<file path="src/rtl/ib_stream_monitor.sv">
// ib_stream_monitor
// Passive protocol monitor for a LocalLink-style framed stream.
// It counts correctly terminated frames and records the length of the
// last one. It also raises sticky error flags and a one-cycle ERR_PULSE
// whenever a new framing error is seen.
// Optional feature: define IB_MON_MAXLEN_EN to enable the frame-length
// limit check (ERR_LONG against MAX_LEN). Without it, ERR_LONG is tied to 0.
module ib_stream_monitor #(
  parameter int DATA_WIDTH = 64,
  parameter int LEN_WIDTH  = 16,
  parameter int CNT_WIDTH  = 32,
  parameter int MAX_LEN    = 1024
) (
  input  logic                  CLK,
  input  logic                  RESET,
  input  logic [DATA_WIDTH-1:0] DATA,
  input  logic                  SOF_N,
  input  logic                  EOF_N,
  input  logic                  SRC_RDY_N,
  input  logic                  DST_RDY_N,
  input  logic                  ERR_CLR,
  output logic                  IN_FRAME,
  output logic [CNT_WIDTH-1:0]  FRAME_CNT,
  output logic [LEN_WIDTH-1:0]  LAST_LEN,
  output logic                  ERR_SOF_EOF,
  output logic                  ERR_NO_SOF,
  output logic                  ERR_SOF_IN_FRAME,
  output logic                  ERR_LONG,
  output logic                  ERR_PULSE
);

  typedef enum logic {IDLE, FRAME} stateT;

  stateT                state_q, state_d;
  logic [LEN_WIDTH-1:0] len_q, len_d;
  logic [CNT_WIDTH-1:0] frameCnt_q, frameCnt_d;
  logic [LEN_WIDTH-1:0] lastLen_q, lastLen_d;
  logic                 errSofEof_q, errSofEof_d;
  logic                 errNoSof_q, errNoSof_d;
  logic                 errSofInFrame_q, errSofInFrame_d;
  logic                 errPulse_q, errPulse_d;

  logic                 xfer;
  logic                 sof;
  logic                 eof;
  logic [LEN_WIDTH-1:0] lenInc;
  logic                 setSofEof;
  logic                 setNoSof;
  logic                 setSofInFrame;
  logic                 setLong;

  // DATA is carried only so the monitor can sit on a full bus tap.
  logic unusedData;
  assign unusedData = ^DATA;

  assign xfer   = ~SRC_RDY_N & ~DST_RDY_N;
  assign sof    = ~SOF_N;
  assign eof    = ~EOF_N;
  assign lenInc = (len_q == '1) ? len_q : len_q + LEN_WIDTH'(1);

`ifdef IB_MON_MAXLEN_EN
  localparam logic [LEN_WIDTH:0] MAX_LEN_W = (LEN_WIDTH+1)'(MAX_LEN);

  logic errLong_q, errLong_d;
  logic longSeen_q, longSeen_d;

  // Flag the first in-frame word that pushes the length past MAX_LEN; a new
  // SOF rearms the check so it fires at most once per frame.
  always_comb begin
    setLong    = 1'b0;
    longSeen_d = longSeen_q;
    errLong_d  = errLong_q & ~ERR_CLR;
    if (xfer && state_q == FRAME) begin
      if (sof) begin
        longSeen_d = 1'b0;
      end else if (({1'b0, len_q} + (LEN_WIDTH+1)'(1)) > MAX_LEN_W && !longSeen_q) begin
        setLong    = 1'b1;
        longSeen_d = 1'b1;
      end
    end else if (xfer && sof) begin
      longSeen_d = 1'b0;
    end
    if (setLong) errLong_d = 1'b1;
  end

  // Length-limit state register.
  always_ff @(posedge CLK) begin
    if (RESET) begin
      errLong_q  <= 1'b0;
      longSeen_q <= 1'b0;
    end else begin
      errLong_q  <= errLong_d;
      longSeen_q <= longSeen_d;
    end
  end

  assign ERR_LONG = errLong_q;
`else
  logic unusedMaxLen;
  assign unusedMaxLen = (MAX_LEN > 0);
  assign setLong      = 1'b0;
  assign ERR_LONG     = 1'b0;
`endif

  // Frame tracking FSM: next state, counters and error events per transfer.
  always_comb begin
    state_d       = state_q;
    len_d         = len_q;
    frameCnt_d    = frameCnt_q;
    lastLen_d     = lastLen_q;
    setSofEof     = 1'b0;
    setNoSof      = 1'b0;
    setSofInFrame = 1'b0;
    if (xfer) begin
      unique case (state_q)
        IDLE: begin
          if (sof && !eof) begin
            state_d = FRAME;
            len_d   = LEN_WIDTH'(1);
          end else if (sof && eof) begin
            setSofEof = 1'b1;
          end else begin
            setNoSof = 1'b1;
          end
        end
        FRAME: begin
          if (!sof && !eof) begin
            len_d = lenInc;
          end else if (!sof && eof) begin
            frameCnt_d = frameCnt_q + CNT_WIDTH'(1);
            lastLen_d  = lenInc;
            state_d    = IDLE;
          end else if (sof && !eof) begin
            setSofInFrame = 1'b1;
            len_d         = LEN_WIDTH'(1);
          end else begin
            setSofInFrame = 1'b1;
            setSofEof     = 1'b1;
            state_d       = IDLE;
          end
        end
        default: state_d = IDLE;
      endcase
    end
    errSofEof_d     = (errSofEof_q & ~ERR_CLR) | setSofEof;
    errNoSof_d      = (errNoSof_q & ~ERR_CLR) | setNoSof;
    errSofInFrame_d = (errSofInFrame_q & ~ERR_CLR) | setSofInFrame;
    errPulse_d      = setSofEof | setNoSof | setSofInFrame | setLong;
  end

  // Main state register with synchronous reset.
  always_ff @(posedge CLK) begin
    if (RESET) begin
      state_q         <= IDLE;
      len_q           <= '0;
      frameCnt_q      <= '0;
      lastLen_q       <= '0;
      errSofEof_q     <= 1'b0;
      errNoSof_q      <= 1'b0;
      errSofInFrame_q <= 1'b0;
      errPulse_q      <= 1'b0;
    end else begin
      state_q         <= state_d;
      len_q           <= len_d;
      frameCnt_q      <= frameCnt_d;
      lastLen_q       <= lastLen_d;
      errSofEof_q     <= errSofEof_d;
      errNoSof_q      <= errNoSof_d;
      errSofInFrame_q <= errSofInFrame_d;
      errPulse_q      <= errPulse_d;
    end
  end

  assign IN_FRAME         = (state_q == FRAME);
  assign FRAME_CNT        = frameCnt_q;
  assign LAST_LEN         = lastLen_q;
  assign ERR_SOF_EOF      = errSofEof_q;
  assign ERR_NO_SOF       = errNoSof_q;
  assign ERR_SOF_IN_FRAME = errSofInFrame_q;
  assign ERR_PULSE        = errPulse_q;

endmodule

</file>
<file path="config.mk">
export PLATFORM = ihp-sg13g2
export DESIGN_NAME = ib_stream_monitor
export DESIGN_NICKNAME = d
export VERILOG_FILES = /design/src/rtl/ib_stream_monitor.sv
export SDC_FILE = /design/constraint.sdc
export NUM_CORES = 1
export LEC_CHECK = 0
export BUFFER_PORTS_ARGS = -buffer_cell sg13g2_buf_2
export CAP_MARGIN = 20
export CORE_MARGIN = 35
export CORE_UTILIZATION = 46
export CTS_CLUSTER_DIAMETER = 50
export CTS_CLUSTER_SIZE = 6
export DETAILED_ROUTE_END_ITERATION = 8
export PLACE_DENSITY = 0.78
export SETUP_SLACK_MARGIN = 0.5
export SYNTH_ARGS = -nofsm -noshare
export SYNTH_HDL_FRONTEND = slang
export SYNTH_SLANG_ARGS = --single-unit
</file>
<file path="constraint.sdc">
create_clock -name CLK -period 1.3 [get_ports CLK]
set_clock_uncertainty 0.05 [all_clocks]
set_input_delay 0.13 -clock CLK [delete_from_list [all_inputs] [get_ports CLK]]
set_output_delay 0.13 -clock CLK [all_outputs]
set_load 0.05 [all_outputs]
</file>
======== Word-level counts from Yosys, hierarchy flattened ========
Cells that the tools add are included.
storage, ports and cells
  register bits after elaboration ......... 69
  bits in latches ......................... 0
  bits in writable memories ............... 0
  ROM bits ................................ 0
  output and inout port bits .............. 54
  memories kept ........................... 0
cells by class
  add/subtract/negate cells ............... 2
  $mul .................................... 0
  divide/modulo/power cells ............... 0
  $lt $le $gt $ge ......................... 0
  equal/unequal tests ..................... 2
  shift-type cells ........................ 0
  multiplexer cells ....................... 24
  bitwise operators ....................... 16
  reductions and logical operators ........ 6
operator list
  cell                   count
  $mux 16                4
  $add 32x1->32 const B  1
  $pmux 16 s2            1
  $mux 1                 17
  $add 16x1->16 const B  1
  $eq 16x16->1 const B   1
  $not 1->1              7
  $or 1x1->1             5
  $and 1x1->1            4
  $logic_and 1x1->1      4
  $pmux 1 s2             2
  $reduce_and 4->1       1
  $ne 3x3->1 const B     1
  $reduce_and 2->1       1

======== Longest topological paths before layout ========
  depth in word-level cells ............... 9
  gate-level depth with buffers ........... 8
  gate-level depth less buffers ........... 5

======== Least setup slack after synthesis ========
No wires, ideal clock.
  path type ............................... register to register
  start ................................... register state_q (netlist: IN_FRAME)
  end ..................................... register frameCnt_q[31] (netlist: FRAME_CNT[31])
  arrival ................................. 1.366 ns
  data required time ...................... 1.128 ns
  path slack .............................. -0.237 ns
  stages on the path, launching flop included .. 8
  clock period less this slack ............ 1.537 ns
  path through ............................ dfrbpq_1 and2_1 buf_2 and4_1 buf_2 nand4_1 nor4_2 mux2_1
on the way
  longest elaborated chain between the ends .. 1
RTL lines
  what                        RTL line  RTL
  start, declared             34        stateT state_q, state_d;
  start signal, assigned      163       state_q <= state_d;
  $reduce_and 4->1 (no line)  -
  end signal, assigned        165       frameCnt_q <= frameCnt_d;
  end, declared               36        logic [CNT_WIDTH-1:0] frameCnt_q, frameCnt_d;
Every way passes these cells.
A chain may end at the register's enable or synchronous reset.

======== Final worst setup path ========
  start ................................... register frameCnt_q[6] (netlist: FRAME_CNT[6])
  end ..................................... register frameCnt_q[17] (netlist: FRAME_CNT[17])
on the way
  longest elaborated chain between the ends .. 1
RTL lines
  what           RTL line  RTL
  $add 32x1->32  130       frameCnt_d = frameCnt_q + CNT_WIDTH'(1);
Every way passes these cells.

==> results.md <==
Run status:
- The run finished, with violations left.
- The checks that failed: max-fanout violations, negative setup slack.

Floorplan:
- The total number of tap cells is 0.
- The area of the die is 36500 um2.
- The width of the die is 191 um.
- In this run the core area contains 31 standard-cell rows.
- The die outline height is 191 um.
- The number of primary I/O pins is 125.
- The floorplan step defined a core boundary enclosing 14200 um2.
- The initial standard-cell utilization of the core is 47.6%.

Drt:
- The routed length on Metal2 is 11700 um.
- The detailed router finished its first iteration with 412 violations.
- After detailed routing, the total wire length is 23600 um.
- Detailed routing placed a total of 8520 um of wire on Metal3.
- After detailed routing, the number of remaining DRC violations is 0.
- The pre-antenna-repair detailed-routing pass consisted of 5 iterations.
- The post-route antenna net violation count is 0.
- In the detailed route, the total length drawn on Metal4 is 3340 um.
- The vias per cell is 6.49.
- After detailed routing, the average wire length per cell comes to 32.2 um.
- Summing over every cut layer, the via total after detailed routing is 4750.

Clock tree:
- The tree built by TritonCTS fans out to 69 sinks.
- The number of buffers created by CTS is 17.
- In this run the number of H-tree levels came out at 4.
- After clock tree synthesis, the clock-pin slew on the worst setup and hold paths is 0.04 ns.
- In this run the deepest clock path goes through 2 buffers.
- TritonCTS built the clock tree.
- For the worst-skew pair, the clock arrives at the later sink with an insertion delay of 0.34 ns.
- The cell at the root of the clock tree is sg13g2_buf_4.

STA:
- After layout, the worst path uses 116% of the clock period.
- For the final routed database, the setup TNS stands at -2.18 ns.
- The number of failing hold endpoints at the final stage was 0.
- The headroom to the max-slew limit is 90.4%.
- The setup violation total in the final timing report is 27.
- The routed design could run at a clock period as short as 1.51 ns.
- The worst hold slack across all endpoints is 0.0560 ns.
- In the post-route analysis, the smallest setup slack over all paths is -0.212 ns.
- Static timing analysis puts the maximum clock frequency at 662 MHz.
- The count of pins over their slew limit is 0.
- Setup repair after global routing could not meet its margin everywhere.
- The max-fanout violation count is 1.
- The worst-margin pin slew is 0.242 ns.

Logic synthesis:
- The register bit total from synthesis is 69.
- The most common cell in the synthesized netlist is sg13g2_dfrbpq_1.
- In this run the cell area of the synthesized design comes to 6740 um2.
- Averaged over all synthesized cells, the footprint is 15.9 um2.
- Ranked by total cell area, the synthesized netlist is headed by sg13g2_dfrbpq_1 (50%), sg13g2_nor2_1 (5.5%), sg13g2_a21oi_1 (5.0%).
- The most frequently used flop master after synthesis is sg13g2_dfrbpq_1.
- The library cell occupying the most area in the post-synthesis netlist is sg13g2_dfrbpq_1.
- The count of yosys warnings during synthesis is 1.
- After synthesis, the largest area contributor takes up 50.1% of total cell area.
- Sorting the synthesized cells by how often they occur yields sg13g2_dfrbpq_1 (69), sg13g2_nor2_1 (51), sg13g2_a21oi_1 (37).
- The number of cells produced by synthesis is 424.
- Sequential cells were found to cover 50.1% of the synthesized design area.
- The number of distinct library cells after synthesis is 33.

Placement:
- At the end of routability-driven placement, the weighted congestion stood at 0.514.
- The estimated wirelength of the detail-placed design is 11500 um.
- The pre-CTS worst setup slack is -0.0717 ns.
- The area after detailed placement is 8370 um2.
- Buffers placed on the I/O ports in this run total 59.

Run:
- The number of maximum-capacitance violations is 0.

Global routing:
- The largest net degree at the start of global routing is 17.
- The total congestion overflow is 0.
- The via count of the first global-routing pass is 3915.
- Across every metal layer, demand over resource in global routing totals 6.52%.
- The initial antenna violation count is 0.
- The wire length of the first global-routing pass is 27100 um.

Critical path:
- The arrival time at the worst endpoint is 1.66 ns.
- The critical path class is reg2reg.
- Along the worst path, the maximum fanout reaches 3.
- The critical path startpoint category is a register.
- At the worst endpoint, the required time is 1.45 ns.
- The kind of end point of the critical path is a register.

Finish:
- Cells with a size suffix above 1 make up 38.1% of the layout.
- After the last flow step, the layout net total stands at 790.
- The count of antenna diodes in the layout is 0.
- From synthesis to final layout, the design area changed by 72.7%.
- The final non-filler cell area is 11600 um2.
- The layout filler cell count is 452.

Pwr:
- The maximum VDD drop is 0.00709 V.
- The cell leakage power is 305 nW.
- Overall power consumption after layout is estimated at 4.71 mW.
- The cell area power density is 405 nW/um2.

Worst hold path:
- The path class of the tightest hold or removal check is in2reg.
[worst max-delay path: stages (launching register included)]
cell	delay, ns
sg13g2_dfrbpq_2	0.20
sg13g2_and3_2	0.16
sg13g2_and4_2	0.25
sg13g2_buf_8	0.10
sg13g2_nand4_1	0.20
sg13g2_buf_2	0.15
sg13g2_o21ai_1	0.14
sg13g2_a21oi_2	0.12
[cell type report]
class / count / area, um2 / area share [%]
repair buffers: 234 / 3730 / 32.0
flip-flops and latches: 69 / 3500 / 30.0
multi-input cells: 300 / 3280 / 28.2
tie cells: 70 / 508 / 4.37
clock buffers: 21 / 421 / 3.62
inverters: 27 / 147 / 1.26
clock inverters: 11 / 59.9 / 0.514
[cell usage in the layout (no fill, tap or decap), types with 5 or more instances in the layout]
master / count
sg13g2_xnor2_1: 14
sg13g2_buf_1: 102
sg13g2_a22oi_1: 5
sg13g2_buf_8: 96
sg13g2_o21ai_1: 28
sg13g2_nand2_1: 15
sg13g2_nor4_2: 9
sg13g2_nor2b_1: 9
sg13g2_a221oi_1: 6
sg13g2_buf_16: 16
sg13g2_nand3_1: 14
sg13g2_a21oi_2: 10
sg13g2_and4_2: 5
sg13g2_nor3_2: 13
sg13g2_nor2_2: 10
sg13g2_nand2_2: 8
sg13g2_and2_1: 11
sg13g2_inv_1: 38
sg13g2_tiehi: 69
sg13g2_a21oi_1: 27
sg13g2_buf_4: 7
sg13g2_nor3_1: 9
sg13g2_xor2_1: 12
sg13g2_buf_2: 33
sg13g2_dfrbpq_1: 5
sg13g2_nor2_1: 42
sg13g2_dfrbpq_2: 64
sg13g2_nand4_1: 24
[routing by layer]
metal	vias to the layer above	GRT usage [%]	share of wire (%)
Metal1	2060	-	-
Metal2	2237	17.5	49
Metal3	441	9.18	36
Metal4	12	0.334	14
Metal5	-	0	0.24
[where the power goes]
group | total (mW) | internal, mW | switching [mW]
combinational | 0.146 | 0.0401 | 0.106
clock | 1.67 | 0.987 | 0.687
sequential | 2.89 | 2.89 | 0.00329
total | 4.71 | 3.91 | 0.797
[stage by stage]
stage / utilization, % / cells
global placement: 59.0 / 604
finish: 82.1 / 732
detailed placement: 59.0 / 604
CTS: 74.8 / 685
floorplan: - / 492
global route: 82.1 / 732
[registers in the layout (all words and copies together), names as in the netlist]
name and cells:
ERR_NO_SOF 1, ERR_PULSE 1, ERR_SOF_EOF 1, ERR_SOF_IN_FRAME 1, FRAME_CNT 32, IN_FRAME 1, LAST_LEN 16, len_q 16
[cells by family (layout without fill, tap and decap cells)]
group | after synthesis | after routing | synth area share, %
other | 2 | 70 | 0.215
buffers and inverters | 53 | 293 | 5.28
muxes | 3 | 3 | 0.808
DFF | 69 | 69 | 50.1
xor gates and xnor gates | 26 | 26 | 5.60
and+or+nand+nor | 193 | 193 | 26.7
AOI/OAI and AO/OA | 78 | 78 | 11.2
[final timing paths]
check / from / end / slack (ns) / cells after the start
worst max-delay path: FRAME_CNT[6]$_SDFFE_PP0P_ / FRAME_CNT[17]$_SDFFE_PP0P_ / -0.21 / 7
worst min-delay path: RESET / LAST_LEN[15]$_SDFFE_PP0P_ / 0.06 / 3
worst max register to register: FRAME_CNT[6]$_SDFFE_PP0P_ / FRAME_CNT[17]$_SDFFE_PP0P_ / -0.21 / 7
worst min register to register: LAST_LEN[8]$_SDFFE_PP0P_ / LAST_LEN[8]$_SDFFE_PP0P_ / 0.27 / 2
[timing repair]
item	CTS	global route
pin swaps	47	50
endpoints found under the hold margin	3	0
setup buffers	48	47
cloned	0	0
hold buffers	1	0
resized for setup	216	76
endpoints found under the setup margin	117	117
Note: power is estimated with default switching activity, not from simulation.
